$ cat src/rtl/mem_access_unit.sv
`default_nettype none
// ============================================================================
// Module      : mem_access_unit
// Description : Multicycle-CPU memory access sequencer. It issues one fetch,
//               load or store at a time, with an error path and a timeout,
//               and holds the IR/MDR registers.
// Revision    : 1.0
// ============================================================================
module mem_access_unit (
    input  logic        clk,
    input  logic        rst,
    input  logic        acc_req,
    input  logic        IorD,
    input  logic        MemWrite,
    input  logic [31:0] pc,
    input  logic [31:0] alu_out,
    input  logic [31:0] wdata,
    output logic        m_valid,
    output logic [31:0] m_addr,
    output logic        m_we,
    output logic [31:0] m_wdata,
    input  logic        m_ready,
    input  logic [31:0] m_rdata,
    output logic        acc_done,
    output logic        acc_err,
    output logic        busy,
    output logic [31:0] ir,
    output logic [31:0] mdr,
    output logic [5:0]  opcode,
    output logic [5:0]  funct,
    output logic [4:0]  rs,
    output logic [4:0]  rt,
    output logic [4:0]  rd,
    output logic [4:0]  shamt,
    output logic [15:0] imm16,
    output logic [25:0] jtarget
);

    typedef enum logic [1:0] {
        ST_IDLE = 2'd0,
        ST_WAIT = 2'd1,
        ST_DONE = 2'd2
    } state_t;

    // Counter value on the 255th WAIT cycle; a miss here is the timeout.
    localparam logic [7:0] C_CNT_LAST = 8'd254;

    state_t      r_state_q, w_state_d;
    logic [31:0] r_addr_q,  w_addr_d;
    logic        r_we_q,    w_we_d;
    logic [31:0] r_wdata_q, w_wdata_d;
    logic        r_iord_q,  w_iord_d;
    logic        r_err_q,   w_err_d;
    logic [7:0]  r_cnt_q,   w_cnt_d;
    logic [31:0] r_ir_q,    w_ir_d;
    logic [31:0] r_mdr_q,   w_mdr_d;

    logic [31:0] w_sel_addr;
    logic        w_illegal;

    assign w_sel_addr = IorD ? alu_out : pc;
    assign w_illegal  = (w_sel_addr[1:0] != 2'b00) || (!IorD && MemWrite);

    always_comb begin
        w_state_d = r_state_q;
        w_addr_d  = r_addr_q;
        w_we_d    = r_we_q;
        w_wdata_d = r_wdata_q;
        w_iord_d  = r_iord_q;
        w_err_d   = r_err_q;
        w_cnt_d   = r_cnt_q;
        w_ir_d    = r_ir_q;
        w_mdr_d   = r_mdr_q;

        case (r_state_q)
            ST_IDLE: begin
                if (acc_req) begin
                    w_addr_d  = w_sel_addr;
                    w_we_d    = MemWrite;
                    w_wdata_d = wdata;
                    w_iord_d  = IorD;
                    w_cnt_d   = 8'd0;
                    w_err_d   = w_illegal;
                    w_state_d = w_illegal ? ST_DONE : ST_WAIT;
                end
            end
            ST_WAIT: begin
                if (m_ready) begin
                    w_err_d   = 1'b0;
                    w_state_d = ST_DONE;
                    if (!r_we_q) begin
                        if (r_iord_q) w_mdr_d = m_rdata;
                        else          w_ir_d  = m_rdata;
                    end
                end else begin
                    w_cnt_d = r_cnt_q + 8'd1;
                    if (r_cnt_q == C_CNT_LAST) begin
                        w_err_d   = 1'b1;
                        w_state_d = ST_DONE;
                    end
                end
            end
            ST_DONE: begin
                w_state_d = ST_IDLE;
            end
            default: begin
                w_state_d = ST_IDLE;
            end
        endcase
    end

    always_ff @(posedge clk) begin
        if (rst) begin
            r_state_q <= ST_IDLE;
            r_addr_q  <= 32'd0;
            r_we_q    <= 1'b0;
            r_wdata_q <= 32'd0;
            r_iord_q  <= 1'b0;
            r_err_q   <= 1'b0;
            r_cnt_q   <= 8'd0;
            r_ir_q    <= 32'd0;
            r_mdr_q   <= 32'd0;
        end else begin
            r_state_q <= w_state_d;
            r_addr_q  <= w_addr_d;
            r_we_q    <= w_we_d;
            r_wdata_q <= w_wdata_d;
            r_iord_q  <= w_iord_d;
            r_err_q   <= w_err_d;
            r_cnt_q   <= w_cnt_d;
            r_ir_q    <= w_ir_d;
            r_mdr_q   <= w_mdr_d;
        end
    end

    assign m_valid  = (r_state_q == ST_WAIT);
    assign m_addr   = r_addr_q;
    assign m_we     = r_we_q & m_valid;
    assign m_wdata  = r_wdata_q;
    assign acc_done = (r_state_q == ST_DONE);
    assign acc_err  = r_err_q & acc_done;
    assign busy     = (r_state_q != ST_IDLE);

    assign ir      = r_ir_q;
    assign mdr     = r_mdr_q;
    assign opcode  = r_ir_q[31:26];
    assign rs      = r_ir_q[25:21];
    assign rt      = r_ir_q[20:16];
    assign rd      = r_ir_q[15:11];
    assign shamt   = r_ir_q[10:6];
    assign funct   = r_ir_q[5:0];
    assign imm16   = r_ir_q[15:0];
    assign jtarget = r_ir_q[25:0];

endmodule
`default_nettype wire

$ cat config.mk
export PLATFORM = ihp-sg13g2
export DESIGN_NAME = mem_access_unit
export DESIGN_NICKNAME = d
export VERILOG_FILES = /design/src/rtl/mem_access_unit.sv
export SDC_FILE = /design/constraint.sdc
export NUM_CORES = 1
export LEC_CHECK = 0
export BUFFER_PORTS_ARGS = -buffer_cell sg13g2_buf_2
export CORE_MARGIN = 25
export CORE_UTILIZATION = 38
export CTS_CLUSTER_SIZE = 6
export DETAILED_ROUTE_END_ITERATION = 10
export PLACE_DENSITY = 0.73
export SLEW_MARGIN = 20
export SYNTH_ARGS = -nofsm -noshare
export SYNTH_HDL_FRONTEND = slang
export SYNTH_SLANG_ARGS = --single-unit
$ cat constraint.sdc
create_clock -name clk -period 1.53 [get_ports clk]
set_input_delay 0 -clock clk [delete_from_list [all_inputs] [get_ports clk]]
set_output_delay 0 -clock clk [all_outputs]
set_load 0.05 [all_outputs]
==> out/metrics.json, run 1 <==
{
  "layout": {
    "post_route_insts_no_fill": 1383,
    "layout.cells.most_common": "buf_2",
    "antennaDiodeCount": 0,
    "post_route_cells_drive_above_1_share": 0.293,
    "layout.nets": 1506,
    "areaGrowthSynthToFinish_pct": 58.9,
    "final_core_util": 0.615,
    "commonest_non_fill_non_tap_cells_in_the_layout": "buf_2 (348), nand2_1 (201), dfrbpq_1 (141), tiehi (141), dlygate4sd3_1 (133)"
  },
  "timing": {
    "timing.final.crit_share": 0.938,
    "finalSetupTns_ns": 0,
    "rsz0062_at_grt": "false",
    "worst_slack_ns": 0.0944,
    "hold_ws_ns": 0.179,
    "max_slew.worst_pin.slew_ns": 0.415,
    "timing.final.setup_violations": 0,
    "report.final.hold_viol_count": 0,
    "fanout_violations": 1,
    "max_freq_ghz": 0.697,
    "max_slew_margin": 0.835,
    "final.setup_skew_ns": 0.00350,
    "timing.final.crit_period_ns": 1.44,
    "final-max-slew-violation-count": 0
  },
  "synth": {
    "post_synth_num_cell_types": 29,
    "mappedNetlistArea_um2": 12400,
    "ys_ff_latch": 141,
    "synthesis.instances": 759,
    "synth_warnings": 1,
    "post_synth.cell_area_avg_um2": 16.3,
    "yosysSeqAreaShare": 0.558
  },
  "placement": {
    "port-buffer-count": 340,
    "dpl_worst_slack_ns": 0.196,
    "dp.cells": 1188,
    "half_perimeter_wire_length_of_the_detailed_placement_result_mm": 28.3,
    "gpl.final_weighted_congestion": 0.608
  },
  "routing": {
    "postRouteAntennaNets": 0,
    "drcViolationCount": 0,
    "vias_per_inst": 5.09,
    "routed_wl_mm": 38.9,
    "route.vias.total": 7042,
    "drc_violation_total_after_the_first_tritonroute_iteration": 505,
    "wl_per_cell_um": 28.1,
    "dr.pass1.iters": 4
  },
  "setup_path": {
    "critical_path.slowest_cell": "dlygate4sd3_1",
    "crit_path_end_kind": "flip-flop",
    "setup.worst_path.start_class": "flip-flop",
    "critical_path_depth": 6,
    "cp_slowest_stage_delay_ns": 0.37,
    "worst_ep_required_time_ns": 1.78,
    "timing.reg2reg.worst_path_depth": 6,
    "critPathArrivalTime_ns": 1.69,
    "kind_of_cell_with_the_highest_combined_delay_on_the_critical_path": "buffers and inverters",
    "critical_path_buf_inv_count": 2,
    "crit_fanout": 8,
    "cp_cell_sequence": "nor2_1, and2_1, buf_2, nand2_1, a21oi_1, dlygate4sd3_1",
    "criticalPathCategory": "reg -> reg"
  },
  "floorplan": {
    "dieWidth_um": 231,
    "initial_core_util": 0.387,
    "taps": 0,
    "die_height_um": 231,
    "io-pin-count": 341,
    "num_rows": 47,
    "placeableCoreArea_um2": 32000,
    "die_area_um2": 53200
  },
  "global_route": {
    "gr-usage-all-layers": 0.0951,
    "grtUsagemetal4": 0.00346,
    "number_of_antenna_violations_at_the_first_check_in_global_routing": 0,
    "grt_pass1_wl_mm": 57.2,
    "global_route.usage.metal3": 0.151,
    "grt-busiest-layer": "Metal2",
    "overflow": 0,
    "global_route.usage.metal2": 0.234,
    "number_of_global_route_vias_before_repair": 7267,
    "grt_start_max_net_pins": 17
  },
  "cts": {
    "worst_setup_hold_path_clk_slew_ns": 0.03,
    "cts_inserted_buffers": 49,
    "insertion_delay_of_the_later_clocked_pin_in_the_worst_skew_pair_ns": 0.37,
    "clock-root-buffer": "buf_8",
    "cts_setup_buffers": 0,
    "clk_path_buf_depth": 3,
    "cts_tree": "done",
    "htree_num_levels": 5,
    "clock-sinks": 141
  },
  "run_status": {
    "violated_checks": "max-fanout violations",
    "run_status": "finished, violations left"
  },
  "pwr": {
    "power_leakage_nw": 947,
    "power.ir.vdd_worst_uv": 9550,
    "power-per-cell-area_nw_per_um2": 552
  },
  "flow_run": {
    "drv.max_cap_violation_count": 0
  },
  "worst_hold_path": {
    "min_path_cells": 4,
    "hp-class": "in -> reg"
  }
}
-- worst min-delay path: cells and delay by family --
kind | cells | cell delay [ns]
AOI/OAI and AO/OA | 1 | 0.05
buffers and inverters | 2 | 0.43
and+or+nand+nor | 1 | 0.03
-- final timing paths --
check	startpoint	to	slack, ns
max reg2reg	r_state_q[1]$_SDFFE_PP0P_	m_wdata[21]$_SDFFE_PP0P_	0.09
max	r_state_q[1]$_SDFFE_PP0P_	m_wdata[21]$_SDFFE_PP0P_	0.09
min reg2reg	m_wdata[4]$_SDFFE_PP0P_	m_wdata[4]$_SDFFE_PP0P_	0.30
min	wdata[25]	m_wdata[25]$_SDFFE_PP0P_	0.18
-- state kept, by name (all words and copies together) (netlist names) --
| name | cells |
|---|---|
| r_err_q | 1 |
| ir | 32 |
| r_cnt_q | 8 |
| mdr | 32 |
| m_addr | 32 |
| m_wdata | 32 |
| r_iord_q | 1 |
| r_state_q | 2 |
| r_we_q | 1 |
-- kinds of logic after synthesis --
group / after synthesis / share of synthesized area
AOI/OAI and AO/OA: 110 / 0.0814
xor gates and xnor gates: 2 / 0.00234
buffers and inverters: 136 / 0.0974
DFF: 141 / 0.558
muxes: 33 / 0.0483
other: 1 / 0.000586
and+or+nand+nor: 336 / 0.212
-- power breakdown --
part           internal (mW)  switching (mW)
logic                  0.513           0.653
clock network           3.12            1.35
registers               5.17          0.0526
-- per-layer routing --
metal	wire, um	vias to the layer above
Metal1	-	3621
Metal2	20400	3263
Metal3	17500	156
Metal4	1060	2
Metal5	8	-
-- synthesized netlist by cell type (all sizes together) --
| master | n | area [um2] |
|---|---|---|
| nand3 | 2 | 18.1 |
| nand4 | 4 | 43.5 |
| inv | 9 | 49.0 |
| nor2 | 71 | 515 |
| o21ai | 3 | 27.2 |
| tiehi | 1 | 7.26 |
| nor4 | 7 | 98.0 |
| nand2 | 202 | 1470 |
| nor2b | 2 | 18.1 |
| mux2 | 33 | 599 |
| or4 | 2 | 30.8 |
| buf | 127 | 1160 |
| a22oi | 1 | 10.8 |
| nand2b | 1 | 14.5 |
| a21oi | 104 | 943 |
| a21o | 1 | 12.7 |
| a221oi | 1 | 14.5 |
| and3 | 2 | 25.4 |
| and2 | 8 | 72.6 |
| nand3b | 1 | 12.7 |
| nor3 | 33 | 299 |
| dfrbpq | 141 | 6910 |
| and4 | 1 | 14.5 |
| xor2 | 2 | 29.0 |
-- cell type report --
type	count	area [um2]
inverter	9	49.0
sequential	141	6910
multi-input combinational	481	4270
clock inverter	13	70.8
timing repair buffer	549	5850
tie	141	1020
fill	1558	12300
clock buffer	49	1500
-- stage by stage --
stage,total power [mW],instance area [um2]
global placement,6.15,15900
CTS,10.9,19700
detailed placement,6.17,15900
finish,10.9,19700
global route,11.2,19700
floorplan,5.82,13400
-- what timing repair did --
item                       in CTS  in global routing
resized for setup               0                  1
setup endpoints to repair       0                  1
hold buffers                  133                  0
hold endpoints to repair      140                  0
Power figures use the tool's default switching activity.
==> run 2, diff against run 1 <==
--- a/config.mk
+++ b/config.mk
@@ -6,7 +6,7 @@
 export NUM_CORES = 1
 export LEC_CHECK = 0
 export BUFFER_PORTS_ARGS = -buffer_cell sg13g2_buf_2
-export CORE_MARGIN = 25
+export CORE_MARGIN = 35
 export CORE_UTILIZATION = 38
 export CTS_CLUSTER_SIZE = 6
 export DETAILED_ROUTE_END_ITERATION = 10
==> run 2 against run 1 <==
Against the previous run: clock-buffer cell count did not move; core utilization down 0.23 points; highest routed layer unchanged; combinational power about the same; sequential cell count did not move; critical path type unchanged; largest power group unchanged; the flow still finishes with violations (max-fanout violations); largest cell class unchanged.
==> out/metrics.json, run 2 (synthesis results as in run 1) <==
{
  "routing": {
    "drcViolationCount": 0,
    "route.vias.total": 7087,
    "drt-metal2-wl_mm": 22.1,
    "dr.pass1.iters": 4,
    "wl_per_cell_um": 31.2,
    "routed-wl-metal3_mm": 19.7,
    "vias_per_inst": 5.14,
    "postRouteAntennaNets": 0,
    "drc_violation_total_after_the_first_tritonroute_iteration": 495,
    "dr_wl_metal4_mm": 1.39,
    "routed_wl_mm": 43.1
  },
  "timing": {
    "timing.final.crit_share": 0.906,
    "max_slew_margin": 0.840,
    "report.final.hold_viol_count": 0,
    "final.setup_skew_ns": 0.00408,
    "max_slew.worst_pin.slew_ns": 0.401,
    "timing.final.setup_violations": 0,
    "worst_slack_ns": 0.144,
    "rsz0062_at_grt": "false",
    "timing.final.crit_period_ns": 1.39,
    "final-max-slew-violation-count": 0,
    "fanout_violations": 1,
    "finalSetupTns_ns": 0,
    "max_freq_ghz": 0.721
  },
  "cts": {
    "clock-root-buffer": "buf_8",
    "htree_num_levels": 5,
    "clk_path_buf_depth": 3,
    "clock-sinks": 141,
    "cts_inserted_buffers": 49,
    "post_cts_resize_count": 0,
    "cts_tree": "done",
    "insertion_delay_of_the_later_clocked_pin_in_the_worst_skew_pair_ns": 0.37,
    "worst_setup_hold_path_clk_slew_ns": 0.03,
    "cts_setup_buffers": 0,
    "post_cts_hold_buffer_count": 132
  },
  "setup_path": {
    "cp_cell_sequence": "nor2_1, and2_1, buf_8, buf_1, buf_1, nor2_1, nor3_1",
    "crit_fanout": 8,
    "critical_path_buf_inv_count": 3,
    "rr_startpoint": "r_state_q[1]$_SDFFE_PP0P_",
    "kind_of_cell_with_the_highest_combined_delay_on_the_critical_path": "simple AND/OR/NAND/NOR gates",
    "critPathArrivalTime_ns": 1.61,
    "critPathLaunch": "r_state_q[1]$_SDFFE_PP0P_",
    "crit_path_end_kind": "flip-flop",
    "worst_ep_required_time_ns": 1.75,
    "setup.worst_path.start_class": "flip-flop",
    "criticalPathCategory": "reg -> reg",
    "critical_path.slowest_cell": "and2_1",
    "cp_slowest_stage_delay_ns": 0.27
  },
  "layout": {
    "fillers": 1581,
    "postLayoutCellArea_um2": 19700,
    "layout.nets": 1503,
    "areaGrowthSynthToFinish_pct": 58.7,
    "multi_input_comb_area_um2": 4270,
    "antennaDiodeCount": 0,
    "final_core_util": 0.613,
    "layout.cells.most_common": "buf_2",
    "post_route_cells_drive_above_1_share": 0.296,
    "final-seq-area_um2": 6910,
    "commonest_non_fill_non_tap_cells_in_the_layout": "buf_2 (351), nand2_1 (202), dfrbpq_1 (141), tiehi (141), dlygate4sd3_1 (132)"
  },
  "pwr": {
    "power.ir.vdd_worst_uv": 9570,
    "power_leakage_nw": 949,
    "power-per-cell-area_nw_per_um2": 554,
    "totalPowerFinal_mw": 10.9
  },
  "worst_hold_path": {
    "worstHoldStart": "IorD",
    "hp-class": "in -> reg"
  },
  "global_route": {
    "grt_pass1_wl_mm": 59.5,
    "overflow": 0,
    "number_of_global_route_vias_before_repair": 7202,
    "number_of_antenna_violations_at_the_first_check_in_global_routing": 0,
    "grt_start_max_net_pins": 17,
    "gr-usage-all-layers": 0.0868
  },
  "floorplan": {
    "num_rows": 47,
    "initial_core_util": 0.386,
    "placeableCoreArea_um2": 32100,
    "taps": 0,
    "dieWidth_um": 251,
    "die_height_um": 251,
    "die_area_um2": 62800,
    "io-pin-count": 341
  },
  "flow_run": {
    "drv.max_cap_violation_count": 0
  },
  "placement": {
    "half_perimeter_wire_length_of_the_detailed_placement_result_mm": 31.3,
    "port-buffer-count": 340,
    "detailed_place.area_um2": 15900,
    "dpl_worst_slack_ns": 0.200,
    "gpl.final_weighted_congestion": 0.623
  },
  "run_status": {
    "run_status": "finished, violations left",
    "violated_checks": "max-fanout violations"
  }
}
run 2: final timing paths:
check / to / slack [ns] / cells past startpoint
setup reg to reg: m_addr[12]$_SDFFE_PP0P_ / 0.14 / 7
hold / removal: r_iord_q$_SDFFE_PP0P_ / 0.06 / 4
setup / recovery: m_addr[12]$_SDFFE_PP0P_ / 0.14 / 7
hold reg to reg: mdr[12]$_SDFFE_PP0P_ / 0.29 / 2
run 2: through the flow:
step,hold WS (ns),instances
6_report,0.0567,1380
5_1_grt,0.0444,1380
3_3_place_gp,0.170,1184
4_1_cts,0.0200,1380
2_1_floorplan,0.106,899
3_5_place_dp,0.176,1186
run 2: power by group:
group	internal [mW]	total, mW	switching (mW)
Sequential	5.17	5.23	0.0550
Combinational	0.514	1.18	0.664
Clock	3.12	4.48	1.36
Total	8.81	10.9	2.08
run 2: layout make-up:
type,instances,area share
flip-flops and latches,141,0.351
repair buffers,546,0.297
multi-input cells,481,0.217
clock buffers,49,0.0765
tie cells,141,0.0521
clock inverters,13,0.00360
inverters,9,0.00249
run 2: tightest hold or removal path: cells and delay by family:
kind                   cells  cell delay, ns
buffers and inverters      2            0.28
AND/OR/NAND/NOR            1            0.05
AO/OA/AOI/OAI              1            0.05
run 2: metal layers:
layer,up-vias,GRT usage,part of all wire
Metal5,-,0,0.000046
Metal1,3606,-,-
Metal3,188,0.139,0.46
Metal4,2,0.00234,0.032
Metal2,3291,0.213,0.51
==> run 3, diff against run 2 <==
--- a/config.mk
+++ b/config.mk
@@ -6,11 +6,13 @@
 export NUM_CORES = 1
 export LEC_CHECK = 0
 export BUFFER_PORTS_ARGS = -buffer_cell sg13g2_buf_2
+export CAP_MARGIN = 20
 export CORE_MARGIN = 35
 export CORE_UTILIZATION = 38
 export CTS_CLUSTER_SIZE = 6
 export DETAILED_ROUTE_END_ITERATION = 10
 export PLACE_DENSITY = 0.73
+export RECOVER_POWER = 100
 export SLEW_MARGIN = 20
 export SYNTH_ARGS = -nofsm -noshare
 export SYNTH_HDL_FRONTEND = slang
==> run 3 against run 2 <==
Against the previous run: total power fell by 0.43%; critical path type unchanged; cell count did not move; clock skew barely moved; largest power group unchanged; the run still ends with max-fanout violations unresolved; worst hold slack got worse by 0.0020 ns; critical endpoint unchanged; critical path depth did not move; fmax fell by 0.66%; setup slack got worse by 0.0093 ns.
==> out/metrics.json, run 3 (synthesis results as in run 1) <==
{
  "run_status": {
    "run_status": "finished, violations left",
    "violated_checks": "max-fanout violations"
  },
  "setup_path": {
    "critPathArrivalTime_ns": 1.61,
    "worst_ep_required_time_ns": 1.75,
    "crit_path_end_kind": "flip-flop",
    "setup.worst_path.start_class": "flip-flop",
    "cp_slowest_stage_delay_ns": 0.27,
    "critical_path.slowest_cell": "and2_1",
    "critical_path_buf_inv_count": 3,
    "criticalPathCategory": "reg -> reg",
    "crit_fanout": 8,
    "cp_cell_sequence": "nor2_1, and2_1, buf_8, buf_1, buf_1, nor2_1, nor3_1",
    "kind_of_cell_with_the_highest_combined_delay_on_the_critical_path": "simple AND/OR/NAND/NOR gates"
  },
  "routing": {
    "postRouteAntennaNets": 0,
    "dr.pass1.iters": 4,
    "drc_violation_total_after_the_first_tritonroute_iteration": 450,
    "routed_wl_mm": 42.9,
    "drcViolationCount": 0,
    "wl_per_cell_um": 31.1,
    "route.vias.total": 7134,
    "vias_per_inst": 5.17
  },
  "pwr": {
    "p_switching_mw": 2.07,
    "power.clock.fraction": 0.413,
    "power.ir.vdd_worst_uv": 9580,
    "sw_frac_of_total": 0.191,
    "cell_internal_pwr_mw": 8.77,
    "power_leakage_nw": 938,
    "pwr-share-seq": 0.482,
    "power.combinational.fraction": 0.105,
    "power-per-cell-area_nw_per_um2": 563,
    "totalPowerFinal_mw": 10.8
  },
  "layout": {
    "commonest_non_fill_non_tap_cells_in_the_layout": "buf_1 (275), nand2_1 (202), dfrbpq_1 (141), tiehi (141), buf_2 (138)",
    "post_route_cells_drive_above_1_share": 0.138,
    "areaGrowthSynthToFinish_pct": 55.3,
    "layout.cells.most_common": "buf_1",
    "layout.nets": 1503,
    "antennaDiodeCount": 0
  },
  "cts": {
    "cts_inserted_buffers": 49,
    "cts_setup_buffers": 0,
    "cts_tree": "done",
    "worst_setup_hold_path_clk_slew_ns": 0.03,
    "clock-sinks": 141,
    "clk_path_buf_depth": 3,
    "clock-root-buffer": "buf_8",
    "insertion_delay_of_the_later_clocked_pin_in_the_worst_skew_pair_ns": 0.37,
    "htree_num_levels": 5
  },
  "flow_run": {
    "drv.max_cap_violation_count": 0
  },
  "floorplan": {
    "taps": 0,
    "dieWidth_um": 251,
    "die_height_um": 251,
    "io-pin-count": 341,
    "placeableCoreArea_um2": 32100,
    "initial_core_util": 0.386,
    "die_area_um2": 62800,
    "num_rows": 47
  },
  "timing": {
    "max_slew_margin": 0.804,
    "finalSetupTns_ns": 0,
    "timing.final.setup_violations": 0,
    "max_freq_ghz": 0.716,
    "final-max-slew-violation-count": 0,
    "rsz0062_at_grt": "false",
    "report.final.hold_viol_count": 0,
    "max_slew.worst_pin.slew_ns": 0.492,
    "timing.final.crit_share": 0.912,
    "timing.final.crit_period_ns": 1.40,
    "final.setup_skew_ns": 0.00398,
    "fanout_violations": 1
  },
  "global_route": {
    "gr-usage-all-layers": 0.0868,
    "global_route.usage.metal3": 0.139,
    "grt_start_max_net_pins": 17,
    "number_of_global_route_vias_before_repair": 7202,
    "number_of_antenna_violations_at_the_first_check_in_global_routing": 0,
    "grt-busiest-layer": "Metal2",
    "grt_pass1_wl_mm": 59.5,
    "global_route.usage.metal2": 0.213,
    "grtUsagemetal4": 0.00234,
    "overflow": 0
  },
  "placement": {
    "port-buffer-count": 340,
    "half_perimeter_wire_length_of_the_detailed_placement_result_mm": 31.3,
    "gpl.final_weighted_congestion": 0.623
  },
  "worst_hold_path": {
    "hp-class": "in -> reg"
  }
}
[run 3: changes by cell type in the layout (fill, tap and decap cells not counted)]
cell	before	now
or4_1	1	2
buf_4	3	0
buf_2	351	138
nor4_1	5	6
buf_1	59	275
or4_2	1	0
nor4_2	2	1
[run 3: per-stage QoR]
stage               instances  worst slack [ns]  hold slack [ns]   util  instance area [um2]
finish                   1380             0.134           0.0547  0.600                19200
global placement         1184             0.269            0.170  0.496                15900
global route             1380            0.0213           0.0444  0.600                19200
CTS                      1380             0.164           0.0200  0.613                19700
floorplan                 899             0.325            0.106      -                13400
detailed placement       1186             0.200            0.176  0.497                15900
[run 3: final cells by class]
type	count	area, um2
clock buffer	49	1500
multi-input combinational	481	4250
tie	141	1020
sequential	141	6910
clock inverter	13	70.8
fill	1719	12800
inverter	9	49.0
timing repair buffer	546	5430
[run 3: worst paths after layout]
kind,startpoint,endpoint,slack (ns),cells past startpoint
worst min register to register,mdr[12]$_SDFFE_PP0P_,mdr[12]$_SDFFE_PP0P_,0.29,2
worst max register to register,r_state_q[0]$_SDFFE_PP0P_,m_addr[12]$_SDFFE_PP0P_,0.13,7
worst min-delay path,IorD,r_iord_q$_SDFFE_PP0P_,0.05,4
worst max-delay path,r_state_q[0]$_SDFFE_PP0P_,m_addr[12]$_SDFFE_PP0P_,0.13,7
[run 3: worst min-delay path, cell delays in order]
cell	delay [ns]
buf_2	0.13
buf_2	0.15
nand2_1	0.05
a21oi_1	0.05
[run 3: power by group through the flow]
| stage | Sequential (mW) | Clock [mW] | Combinational, mW |
|---|---|---|---|
| after floorplan | 5.47 | 0 | 0.353 |
| after global placement | 5.26 | 0 | 0.908 |
| after detailed placement | 5.26 | 0 | 0.913 |
| after CTS | 5.22 | 4.54 | 1.15 |
| after global routing | 5.23 | 4.74 | 1.21 |
| final | 5.22 | 4.48 | 1.13 |
[run 3: routing by layer]
layer   up-vias  routed length [um]
Metal3      213               19600
Metal4        4                1240
Metal1     3607                   -
Metal5        -                  13
Metal2     3310               22000
[run 3: what timing repair did]
item                                   4_1_cts  5_1_grt
gates resized for setup                      0        0
hold buffers                               132        0
endpoints found under the hold margin      135        0
